File: src/rtl/bcd_field_editor_if.sv
// Board-side bundle for bcd_field_editor: debounced buttons and mode switch in,
// packed BCD fields and editor status out.
interface bcd_field_editor_if #(
  parameter int N_FIELDS = 9
);
  logic                  BTNP;
  logic                  BTNR;
  logic                  BTNL;
  logic                  BTNU;
  logic                  BTND;
  logic                  CTRL_Switch;
  logic [8*N_FIELDS-1:0] fields_o;
  logic [2:0]            state_o;
  logic [3:0]            field_idx_o;
  logic                  editing_o;
  logic                  commit_o;

  modport master (
    output BTNP, BTNR, BTNL, BTNU, BTND, CTRL_Switch,
    input  fields_o, state_o, field_idx_o, editing_o, commit_o
  );

  modport slave (
    input  BTNP, BTNR, BTNL, BTNU, BTND, CTRL_Switch,
    output fields_o, state_o, field_idx_o, editing_o, commit_o
  );
endinterface

File: src/rtl/bcd_field_editor.sv
// Push-button editor for packed BCD fields split into a clock group and a timer group,
// with edge detection, held-button auto-repeat and a one-cycle commit strobe.
module bcd_field_editor #(
  parameter int                    N_FIELDS    = 9,
  parameter int                    SPLIT       = 6,
  parameter logic [8*N_FIELDS-1:0] FIELD_MIN   = {8'h00, 8'h00, 8'h00, 8'h00, 8'h00,
                                                  8'h00, 8'h00, 8'h01, 8'h01},
  parameter logic [8*N_FIELDS-1:0] FIELD_MAX   = {8'h59, 8'h59, 8'h23, 8'h59, 8'h59,
                                                  8'h23, 8'h99, 8'h12, 8'h31},
  parameter logic [8*N_FIELDS-1:0] FIELD_RST   = {8'h00, 8'h00, 8'h00, 8'h00, 8'h00,
                                                  8'h00, 8'h00, 8'h01, 8'h01},
  parameter logic [15:0]           REPEAT_DLY  = 16'd50000,
  parameter logic [15:0]           REPEAT_RATE = 16'd10000
) (
  input  logic              clk,
  input  logic              reset,
  bcd_field_editor_if.slave bus
);

  typedef enum logic [2:0] {
    ST_IDLE   = 3'd0,
    ST_SEL    = 3'd1,
    ST_LOAD   = 3'd2,
    ST_EDIT   = 3'd3,
    ST_COMMIT = 3'd4
  } state_t;

  typedef struct packed {
    logic p;
    logic r;
    logic l;
    logic u;
    logic d;
  } btn_t;

  localparam logic [3:0] GRP0_FIRST = 4'd0;
  localparam logic [3:0] GRP0_LAST  = 4'(SPLIT - 1);
  localparam logic [3:0] GRP1_FIRST = 4'(SPLIT);
  localparam logic [3:0] GRP1_LAST  = 4'(N_FIELDS - 1);

  state_t                   state_q;
  state_t                   state_d;
  btn_t                     btn_q;
  btn_t                     btn_prev;
  btn_t                     evt;
  logic                     grp;
  logic [3:0]               field_idx;
  logic [3:0]               grp_first;
  logic [3:0]               grp_last;
  logic [N_FIELDS-1:0][7:0] fields_q;
  logic [15:0]              rep_cnt;
  logic [15:0]              rep_cnt_d;
  logic                     rep_phase;
  logic                     rep_phase_d;
  logic                     step_en;
  logic                     step_up;
  logic [7:0]               cur_f;
  logic [7:0]               cur_min;
  logic [7:0]               cur_max;
  logic [7:0]               stepped;
  logic                     editing;
  logic                     commit;

  // One BCD increment/decrement with wrap at the field's own bounds.
  function automatic logic [7:0] bcd_step(input logic [7:0] f, input logic [7:0] mn,
                                          input logic [7:0] mx, input logic up);
    logic [7:0] r;
    if (up) begin
      if (f == mx)              r = mn;
      else if (f[3:0] == 4'h9) r = f + 8'h07;
      else                      r = f + 8'h01;
    end else begin
      if (f == mn)              r = mx;
      else if (f[3:0] == 4'h0) r = f - 8'h07;
      else                      r = f - 8'h01;
    end
    return r;
  endfunction

  assign evt       = btn_t'(btn_q & ~btn_prev);
  assign grp_first = grp ? GRP1_FIRST : GRP0_FIRST;
  assign grp_last  = grp ? GRP1_LAST  : GRP0_LAST;

  // FSM state register
  always_ff @(posedge clk or negedge reset) begin
    if (!reset) state_q <= ST_IDLE;
    else        state_q <= state_d;
  end

  // FSM next state
  always_comb begin
    state_d = ST_IDLE;
    case (state_q)
      ST_IDLE:   state_d = evt.p ? ST_SEL : ST_IDLE;
      ST_SEL:    state_d = ST_LOAD;
      ST_LOAD:   state_d = ST_EDIT;
      ST_EDIT:   state_d = evt.p ? ST_COMMIT : ST_EDIT;
      ST_COMMIT: state_d = ST_IDLE;
      default:   state_d = ST_IDLE;
    endcase
  end

  // FSM outputs
  always_comb begin
    editing = (state_q == ST_LOAD) || (state_q == ST_EDIT);
    commit  = (state_q == ST_COMMIT);
  end

  // Step generation: an edge steps at once; a held button steps again REPEAT_DLY
  // cycles after its edge step, then every REPEAT_RATE cycles.
  always_comb begin
    // NOTE: every output of this block gets a default first, so no path can infer a latch.
    step_en     = 1'b0;
    step_up     = btn_q.u;
    rep_cnt_d   = '0;
    rep_phase_d = 1'b0;
    if (state_q == ST_EDIT && !evt.p && !evt.r && !evt.l) begin
      if (btn_q.u && btn_q.d) begin
        step_en = 1'b0;
      end else if (evt.u || evt.d) begin
        step_en   = 1'b1;
        rep_cnt_d = 16'd1;
      end else if (btn_q.u || btn_q.d) begin
        if ((!rep_phase && rep_cnt == REPEAT_DLY) || (rep_phase && rep_cnt == REPEAT_RATE)) begin
          step_en     = 1'b1;
          rep_cnt_d   = 16'd1;
          rep_phase_d = 1'b1;
        end else begin
          rep_cnt_d   = rep_cnt + 16'd1;
          rep_phase_d = rep_phase;
        end
      end
    end
  end

  // Selected field and its bounds
  always_comb begin
    cur_f   = '0;
    cur_min = '0;
    cur_max = '0;
    for (int k = 0; k < N_FIELDS; k++) begin
      if (field_idx == 4'(k)) begin
        cur_f   = fields_q[k];
        cur_min = FIELD_MIN[8*k +: 8];
        cur_max = FIELD_MAX[8*k +: 8];
      end
    end
    stepped = bcd_step(cur_f, cur_min, cur_max, step_up);
  end

  always_ff @(posedge clk or negedge reset) begin
    if (!reset) begin
      btn_q     <= '0;
      btn_prev  <= '0;
      grp       <= 1'b0;
      field_idx <= '0;
      rep_cnt   <= '0;
      rep_phase <= 1'b0;
      // NOTE: the field store is a handful of flops, not a RAM, so it is reset to the
      // load values; an aborted edit must leave known values behind.
      fields_q  <= FIELD_RST;
    end else begin
      // NOTE: non-blocking assignments throughout, so btn_prev takes the old btn_q.
      btn_q     <= '{p: bus.BTNP, r: bus.BTNR, l: bus.BTNL, u: bus.BTNU, d: bus.BTND};
      btn_prev  <= btn_q;
      rep_cnt   <= rep_cnt_d;
      rep_phase <= rep_phase_d;
      case (state_q)
        ST_SEL: begin
          grp       <= bus.CTRL_Switch;
          field_idx <= bus.CTRL_Switch ? GRP1_FIRST : GRP0_FIRST;
        end
        ST_LOAD: begin
          for (int k = 0; k < N_FIELDS; k++) begin
            if (grp ? (k >= SPLIT) : (k < SPLIT)) fields_q[k] <= FIELD_RST[8*k +: 8];
          end
        end
        ST_EDIT: begin
          if (!evt.p) begin
            if (evt.r)      field_idx <= (field_idx == grp_last)  ? grp_first : field_idx + 4'd1;
            else if (evt.l) field_idx <= (field_idx == grp_first) ? grp_last  : field_idx - 4'd1;
          end
          if (step_en) begin
            for (int k = 0; k < N_FIELDS; k++) begin
              if (field_idx == 4'(k)) fields_q[k] <= stepped;
            end
          end
        end
        default: ;
      endcase
    end
  end

  assign bus.fields_o    = fields_q;
  assign bus.state_o     = state_q;
  assign bus.field_idx_o = field_idx;
  assign bus.editing_o   = editing;
  assign bus.commit_o    = commit;

endmodule

File: src/flat_wrapper.sv
// flat-port wrapper written by rule: the top's interface ports become plain ports
module bcd_field_editor_flat 
#(
  parameter int                    N_FIELDS    = 9,
  parameter int                    SPLIT       = 6,
  parameter logic [8*N_FIELDS-1:0] FIELD_MIN   = {8'h00, 8'h00, 8'h00, 8'h00, 8'h00,
                                                  8'h00, 8'h00, 8'h01, 8'h01},
  parameter logic [8*N_FIELDS-1:0] FIELD_MAX   = {8'h59, 8'h59, 8'h23, 8'h59, 8'h59,
                                                  8'h23, 8'h99, 8'h12, 8'h31},
  parameter logic [8*N_FIELDS-1:0] FIELD_RST   = {8'h00, 8'h00, 8'h00, 8'h00, 8'h00,
                                                  8'h00, 8'h00, 8'h01, 8'h01},
  parameter logic [15:0]           REPEAT_DLY  = 16'd50000,
  parameter logic [15:0]           REPEAT_RATE = 16'd10000
)
  (clk, reset, bus_BTNP, bus_BTNR, bus_BTNL, bus_BTNU, bus_BTND, bus_CTRL_Switch, bus_fields_o, bus_state_o, bus_field_idx_o, bus_editing_o, bus_commit_o);
  bcd_field_editor_if #(.N_FIELDS(N_FIELDS)) bus_i ();
  input  logic clk;
  input  logic reset;
  input wire logic [$bits(bus_i.BTNP)-1:0] bus_BTNP;
  input wire logic [$bits(bus_i.BTNR)-1:0] bus_BTNR;
  input wire logic [$bits(bus_i.BTNL)-1:0] bus_BTNL;
  input wire logic [$bits(bus_i.BTNU)-1:0] bus_BTNU;
  input wire logic [$bits(bus_i.BTND)-1:0] bus_BTND;
  input wire logic [$bits(bus_i.CTRL_Switch)-1:0] bus_CTRL_Switch;
  output wire logic [$bits(bus_i.fields_o)-1:0] bus_fields_o;
  output wire logic [$bits(bus_i.state_o)-1:0] bus_state_o;
  output wire logic [$bits(bus_i.field_idx_o)-1:0] bus_field_idx_o;
  output wire logic [$bits(bus_i.editing_o)-1:0] bus_editing_o;
  output wire logic [$bits(bus_i.commit_o)-1:0] bus_commit_o;
  assign bus_i.BTNP = bus_BTNP;
  assign bus_i.BTNR = bus_BTNR;
  assign bus_i.BTNL = bus_BTNL;
  assign bus_i.BTNU = bus_BTNU;
  assign bus_i.BTND = bus_BTND;
  assign bus_i.CTRL_Switch = bus_CTRL_Switch;
  assign bus_fields_o = bus_i.fields_o;
  assign bus_state_o = bus_i.state_o;
  assign bus_field_idx_o = bus_i.field_idx_o;
  assign bus_editing_o = bus_i.editing_o;
  assign bus_commit_o = bus_i.commit_o;
  bcd_field_editor #(.N_FIELDS(N_FIELDS), .SPLIT(SPLIT), .FIELD_MIN(FIELD_MIN), .FIELD_MAX(FIELD_MAX), .FIELD_RST(FIELD_RST), .REPEAT_DLY(REPEAT_DLY), .REPEAT_RATE(REPEAT_RATE)) u_core (.clk(clk), .reset(reset), .bus(bus_i));
endmodule
File: config.mk
export PLATFORM = ihp-sg13g2
export DESIGN_NAME = bcd_field_editor_flat
export DESIGN_NICKNAME = d
export VERILOG_FILES = /design/src/rtl/bcd_field_editor_if.sv /design/src/rtl/bcd_field_editor.sv /design/src/flat_wrapper.sv
export SDC_FILE = /design/constraint.sdc
export NUM_CORES = 1
export LEC_CHECK = 0
export BUFFER_PORTS_ARGS = -buffer_cell sg13g2_buf_2
export CORE_MARGIN = 18
export CORE_UTILIZATION = 53
export CTS_CLUSTER_DIAMETER = 150
export DETAILED_ROUTE_END_ITERATION = 16
export GPL_TIMING_DRIVEN = 0
export HOLD_SLACK_MARGIN = 0.05
export MAX_ROUTING_LAYER = Metal4
export PLACE_DENSITY_LB_ADDON = 0.05
export SETUP_SLACK_MARGIN = 0.15
export SLEW_MARGIN = 20
export SYNTH_ARGS = -nofsm -noshare
export SYNTH_HDL_FRONTEND = slang
export SYNTH_SLANG_ARGS = --single-unit
File: constraint.sdc
create_clock -name clk -period 2.09 [get_ports clk]
set_input_delay 0.209 -clock clk [delete_from_list [all_inputs] [get_ports clk]]
set_output_delay 0.209 -clock clk [all_outputs]
set_load 0.01 [all_outputs]
==> results.toml, run 1 <==
[outcome]
status = "finished, violations left"
violations = "fanout limit, setup timing"

[grt]
grt_pass1_wl_mm = 48.92
grtUsageTotal_pct = 17.98
overflow = 0
grt_antenna_before_repair = 0
grt_max_degree = 17
grt_pass1_vias = 6742

[critical_path]
regToRegStartpoint = "u_core.bus.field_idx_o[1]"
crit_top_cell = "buf_16"
slowest_stage = "dfrbpq_2"
critPathCaptureType = "register"
critPathMaxStageDelay_ns = 0.21
critPathBufInv = 11
worstPathCellList = "buf_16 -> buf_16 -> buf_16 -> buf_16 -> mux2_1 -> nand2_2 -> nand3_1 -> buf_4 -> nor2_2 -> buf_8 -> nand3_1 -> buf_1 -> buf_2 -> nor3_2 -> mux2_1 -> a22oi_1 -> buf_2 -> buf_8 -> buf_1 -> o21ai_1"
critPathMaxFanout = 8
cp.arrival_ns = 2.54
critPathLaunchType = "register"
cp_top_family = "buffers and inverters"
crit_start = "u_core.bus.field_idx_o[1]"
required_ns = 2.28
critPathKind = "register to register"

[place]
routabilityCongestion = 0.6789
port_buffers = 88
dp.cells = 898
dp_hpwl_mm = 24.32
place_ws_ns = -1.038

[timing]
setup_ws_ns = -0.2594
drv_fanout = 1
slew_headroom_pct = 88.05
slew_violations = 0
clock_skew_ns = 0.02584
period_share_pct = 112.4
worstMarginPinSlew_ns = 0.2996
fin_crit_ns = 2.349
tns_ns = -14.17
rsz0062_at_grt = "true"
fmax_mhz = 425.6
setup_viol = 72
whs_ns = 0.1473
hold_viol = 0

[floorplanning]
die_h_um = 184.1
floorplan.rows = 38
tap_cells = 0
io_pins = 89
core-area_um2 = 21170
die_w_um = 184.1
dieArea_um2 = 33880
initial_core_util_pct = 54.89

[logic_synthesis]
synthesis.area_um2 = 11620
synthCells = 747
syn-num-nets = 755
synth_top_area_share_pct = 45.12
synth_area_leaders = "dfrbpq_1, o21ai_1, nand2_1"
ys_ff_latch = 107
yosysSeqAreaShare_pct = 45.12
ys_warn_count = 1
synthDistinctLibCells = 38
synth_area_per_cell_um2 = 15.55
yosys.area.top_type = "dfrbpq_1"

[finish]
final_util_pct = 72.22
drive_above_1_share_pct = 24.20
insertedDiodeCount = 0
final_cell_count_no_fill = 1025
nets = 1021
area_delta_synth_final_pct = 31.56

[routing]
drcViolationCount = 0
drt_first_iter_violations = 638
vias = 7022
top_layer_used = "Metal4"
drt-total-wl_mm = 33.57
metal2_length_mm = 15.22
drtPass1Iterations = 5
wl_metal3_mm = 14.15
wl_per_cell_um = 32.75
postRouteAntennaNets = 0
wl_metal4_mm = 4.198
detail_route.vias_per_cell = 6.851

[cts]
clk_pin_slew_ns = 0.03
htreeDepth = 4
cts_tree = "built"
root_buffer = "buf_8"
cts_buffers = 17
numClockSinks = 107
cts_buffer_depth = 2
insertion_delay_ns = 0.31

[power_and_ir_drop]
ir_drop_uv = 20730
powerDensity_nw_per_um2 = 727.5
power.leakage_uw = 0.4957

[flow_run]
drv_cap = 0

[hold_path]
hold_class = "primary input to register"
hold_start = "bus_CTRL_Switch"
-- where the power goes --
part           total (uW)  internal [uW]  switching, uW
Combinational        5640           2760           2880
Clock                1840           1200            632
Sequential           3640           3390            255
-- sequential cells by signal (all words and copies together), names as in the netlist --
name / flops
u_core.bus.fields_o: 72
u_core.btn_prev: 5
u_core.bus.field_idx_o: 4
u_core.rep_phase: 1
u_core.btn_q: 4
u_core.step_up: 1
u_core.grp: 1
u_core.bus.state_o: 3
u_core.rep_cnt: 16
-- final cells by class --
cell class	instances	area, um2
buffer	67	874.5
timing repair buffer	247	2629
fill	938	5880
inverter	24	136.1
clock buffer	26	814.7
clock inverter	5	27.22
multi-input combinational	549	5556
sequential	107	5249
-- worst register-to-register path: cells and delay by family, from the launching register on --
family	cells	stage delay (ns)
buffers and inverters	11	1.00
flip-flops	1	0.21
AND/OR/NAND/NOR	5	0.50
multiplexers	2	0.36
AO/OA/AOI/OAI	2	0.18
-- logic make-up (layout without fill, tap and decap cells) --
family / Yosys count / in the layout / synth area share (%)
buffers and inverters: 91 / 369 / 8.355
multiplexers: 20 / 20 / 3.139
flip-flops: 107 / 107 / 45.12
AO/OA/AOI/OAI: 179 / 179 / 15.05
AND/OR/NAND/NOR: 321 / 321 / 24.72
XOR/XNOR: 29 / 29 / 3.623
-- per-stage QoR --
| stage | total power [uW] | cell area, um2 |
|---|---|---|
| finish | 11120 | 15290 |
| global route | 11550 | 15290 |
| CTS | 10590 | 14910 |
| detailed placement | 7709 | 12880 |
| global placement | 7444 | 12420 |
| floorplan | 6181 | 11620 |
-- metal layers --
metal / up-vias / track usage (%)
Metal1: 3202 / -
Metal2: 3302 / 31.62
Metal3: 518 / 19.44
Metal4: 0 / 2.443
Metal5: - / -
-- final timing paths --
check | end | slack (ns) | depth (start not counted)
min reg2reg | u_core.btn_prev[1] | 0.19 | 0
max reg2reg | u_core.bus.fields_o[63] | -0.26 | 20
min in group asynchronous | u_core.bus.fields_o[7] | 0.28 | 2
max in group asynchronous | u_core.rep_cnt[10] | 0.94 | 6
min | u_core.grp | 0.15 | 2
max | u_core.bus.fields_o[63] | -0.26 | 20
-- synth_stat cells --
library cell	n
xor2_1	12
buf_1	26
or4_1	2
a21oi_1	29
dfrbpq_1	107
a21o_1	10
xnor2_1	17
or3_1	5
mux2_2	1
nor4_2	4
nor2b_1	9
nor2b_2	3
and2_1	25
buf_8	5
nor2_2	4
and3_1	5
buf_4	11
buf_2	21
mux2_1	19
a21oi_2	1
inv_2	1
and4_1	1
buf_16	4
nand2_2	1
a22oi_1	22
nor4_1	10
a221oi_1	8
nor3_1	14
nand4_1	4
or2_1	14
nand3b_1	13
nor3_2	1
nand3_1	53
o21ai_1	109
inv_1	23
nand2_1	88
nor2_1	46
nand2b_1	19
-- repair_timing --
item,4_1_cts,5_1_grt
setup buffers,62,29
pin swaps,36,55
cloned,0,0
endpoints found under the hold margin,5,0
gates resized for setup,102,25
endpoints found under the setup margin,80,73
hold buffers,5,0
-- placed cells by master (no fill, tap or decap), types with 22 or more instances in the layout --
cell type,netlist,final
dfrbpq_1,107,103
nand3_1,53,53
buf_8,5,28
buf_2,21,133
inv_1,23,26
o21ai_1,109,109
and2_1,25,25
buf_1,26,132
a21oi_1,29,25
a22oi_1,22,22
nand2_1,88,83
buf_16,4,26
nor2_1,46,43
Note: power is estimated with default switching activity, not from simulation.
==> run 2: changes to the inputs <==
--- a/config.mk
+++ b/config.mk
@@ -5,9 +5,10 @@
 export SDC_FILE = /design/constraint.sdc
 export NUM_CORES = 1
 export LEC_CHECK = 0
+export ABC_AREA = 1
 export BUFFER_PORTS_ARGS = -buffer_cell sg13g2_buf_2
 export CORE_MARGIN = 18
-export CORE_UTILIZATION = 53
+export CORE_UTILIZATION = 52
 export CTS_CLUSTER_DIAMETER = 150
 export DETAILED_ROUTE_END_ITERATION = 16
 export GPL_TIMING_DRIVEN = 0
==> results.toml, run 2 <==
[timing]
slew_violations = 0
setup_viol = 67
period_share_pct = 106.4
hold_viol = 0
worstMarginPinSlew_ns = 0.4456
fin_crit_ns = 2.224
slew_headroom_pct = 82.23
rsz0062_at_grt = "true"
setup_ws_ns = -0.1338
drv_fanout = 1
clock_skew_ns = 0.006214
fmax_mhz = 449.7

[critical_path]
crit_start = "u_core.bus.field_idx_o[2]"
critPathCaptureType = "register"
critPathMaxFanout = 8
critPathKind = "register to register"
r2r_slack_ns = -0.13
regToRegStartpoint = "u_core.bus.field_idx_o[2]"
critPathLaunchType = "register"
cp.arrival_ns = 2.40
required_ns = 2.27

[floorplanning]
io_pins = 89
dieArea_um2 = 32480
floorplan.rows = 37
tap_cells = 0
die_h_um = 180.2
initial_core_util_pct = 53.89
die_w_um = 180.2
core-area_um2 = 20070

[power_and_ir_drop]
p_int_uw = 8079
p_comb_share_pct = 53.2
ir_drop_uv = 45050
clkPwrFrac_pct = 13.7
powerDensity_nw_per_um2 = 872.8
power_switching_uw = 4732
seqPwrFrac_pct = 33.1
power.leakage_uw = 0.4618
swShare_pct = 36.94
power.total_uw = 12810

[cts]
cts_tree = "built"
cts_buffer_depth = 2
clk_pin_slew_ns = 0.03
cts_buffers = 17
root_buffer = "buf_8"
htreeDepth = 4
numClockSinks = 107
insertion_delay_ns = 0.30

[routing]
wl_per_cell_um = 28.95
drt_first_iter_violations = 459
drcViolationCount = 0
vias = 6506
detail_route.vias_per_cell = 6.323
drt-total-wl_mm = 29.79
drtPass1Iterations = 7
postRouteAntennaNets = 0

[finish]
drive_above_1_share_pct = 32.26
final_common_cell = "nand2_1"
nets = 1034
final_cell_count_no_fill = 1029
num-fill-cells = 888
area_delta_synth_final_pct = 35.69
insertedDiodeCount = 0
layout_common_cells = "nand2_1, buf_1, buf_2, dfrbpq_1, nand3_1"
largest_reg_flops = 72

[place]
dp_hpwl_mm = 20.25
routabilityCongestion = 0.6164
port_buffers = 88
dp.cells = 882

[logic_synthesis]
yosys-top-cells-count = "nand2_1, dfrbpq_1, nor2_1, nand3_1, a21oi_1"
ys_ff_latch = 107
synth_top_area_share_pct = 48.46
synth.most_common_cell = "nand2_1"
ys_warn_count = 1
synthDistinctLibCells = 31
synth_ff_type = "dfrbpq_1"
synth_area_per_cell_um2 = 14.44
synthesis.area_um2 = 10820
yosysSeqAreaShare_pct = 48.46
yosys.area.top_type = "dfrbpq_1"
synthCells = 749
syn-num-nets = 757
synth_area_leaders = "dfrbpq_1, nand2_1, nand3_1"

[outcome]
status = "finished, violations left"
violations = "fanout limit, setup timing"

[grt]
grt_max_degree = 17
grt_pass1_wl_mm = 42.67
grt_pass1_vias = 6033
grtUsageTotal_pct = 15.83
overflow = 0
grt_antenna_before_repair = 0

[hold_path]
hold_class = "primary input to register"
hold_start = "bus_CTRL_Switch"

[flow_run]
drv_cap = 0
run 2: cell count changes in the layout (fill, tap and decap cells not counted), moves of 17 or more:
cell,before,now
a21oi_2,5,42
a22oi_1,22,4
and2_1,25,1
inv_1,26,59
mux2_1,19,0
nand2_1,83,126
nand2_2,6,45
nand3_1,53,74
nor2_1,43,69
nor2_2,7,24
nor2b_1,8,30
o21ai_1,109,27
run 2: layout make-up:
cell class | count | area [um2] | share of cell area [%]
Buffer | 23 | 368.3 | 2.509
Clock buffer | 17 | 749.3 | 5.105
Clock inverter | 5 | 27.22 | 0.1854
Inverter | 73 | 471.7 | 3.214
Multi-Input combinational cell | 546 | 5184 | 35.32
Sequential cell | 107 | 5249 | 35.76
Timing Repair Buffer | 258 | 2629 | 17.91
run 2: power groups by stage:
| stage | registers, uW | logic (uW) | clock network (uW) |
|---|---|---|---|
| after floorplan | 4290 | 2730 | 0 |
| after global placement | 4240 | 4230 | 0 |
| after detailed placement | 4260 | 4490 | 0 |
| after CTS | 4240 | 5420 | 1770 |
| after global routing | 4310 | 7270 | 1850 |
| final | 4240 | 6810 | 1760 |
run 2: metal layers:
layer,track usage (%),wire length (um)
Metal5,-,0
Metal4,1.558,3242
Metal3,16.18,11930
Metal2,29.64,14620
run 2: final timing paths:
| kind | endpoint | cells past startpoint |
|---|---|---|
| worst max-delay path | u_core.bus.fields_o[14] | 18 |
| worst min-delay path | u_core.grp | 3 |
| worst max register to register | u_core.bus.fields_o[14] | 18 |
| worst min register to register | u_core.btn_prev[3] | 0 |
| max in group asynchronous | u_core.btn_q[3] | 5 |
| min in group asynchronous | u_core.rep_cnt[13] | 2 |
run 2: what timing repair did:
| action | 4_1_cts | 5_1_grt |
|---|---|---|
| cloned | 0 | 0 |
| hold buffers | 5 | 0 |
| endpoints found under the setup margin | 72 | 80 |
| hold endpoints to repair | 5 | 0 |
| setup buffers | 66 | 54 |
| gates resized for setup | 81 | 106 |
| pin swaps | 30 | 37 |
run 2: cells by family (layout without fill, tap and decap cells):
| kind of cell | Yosys count | after routing | share of synthesized area [%] |
|---|---|---|---|
| simple gates | 428 | 428 | 33.31 |
| compound gates | 110 | 110 | 9.912 |
| flops | 107 | 107 | 48.46 |
| buf+inv | 96 | 376 | 7.246 |
| xor+xnor | 8 | 8 | 1.073 |
run 2: per-stage QoR:
stage	util, %	area (um2)	setup WS, ns	hold slack (ns)	TNS [ns]
3_5_place_dp	59.50	11940	-0.6239	0.1960	-37.24
2_1_floorplan	-	10820	0.3426	0.1911	0
5_1_grt	73.13	14680	-0.2960	0.08092	-13.28
3_3_place_gp	57.87	11620	-0.08576	0.1983	-2.479
4_1_cts	68.36	13720	0.08132	0.08488	0
6_report	73.13	14680	-0.1338	0.1025	-3.554
run 2: critical path, cell delays in order, from the launching register on:
cell      delay, ns
dfrbpq_2       0.20
buf_16         0.09
nor2_2         0.11
buf_2          0.13
nand2_2        0.13
o21ai_1        0.15
nor2_2         0.06
nand2_2        0.07
buf_1          0.09
nand3_1        0.15
nand2_2        0.09
nand3_1        0.15
nor2b_2        0.10
xnor2_1        0.10
o21ai_1        0.14
buf_4          0.15
buf_16         0.08
nand3_1        0.07
nand2_1        0.05
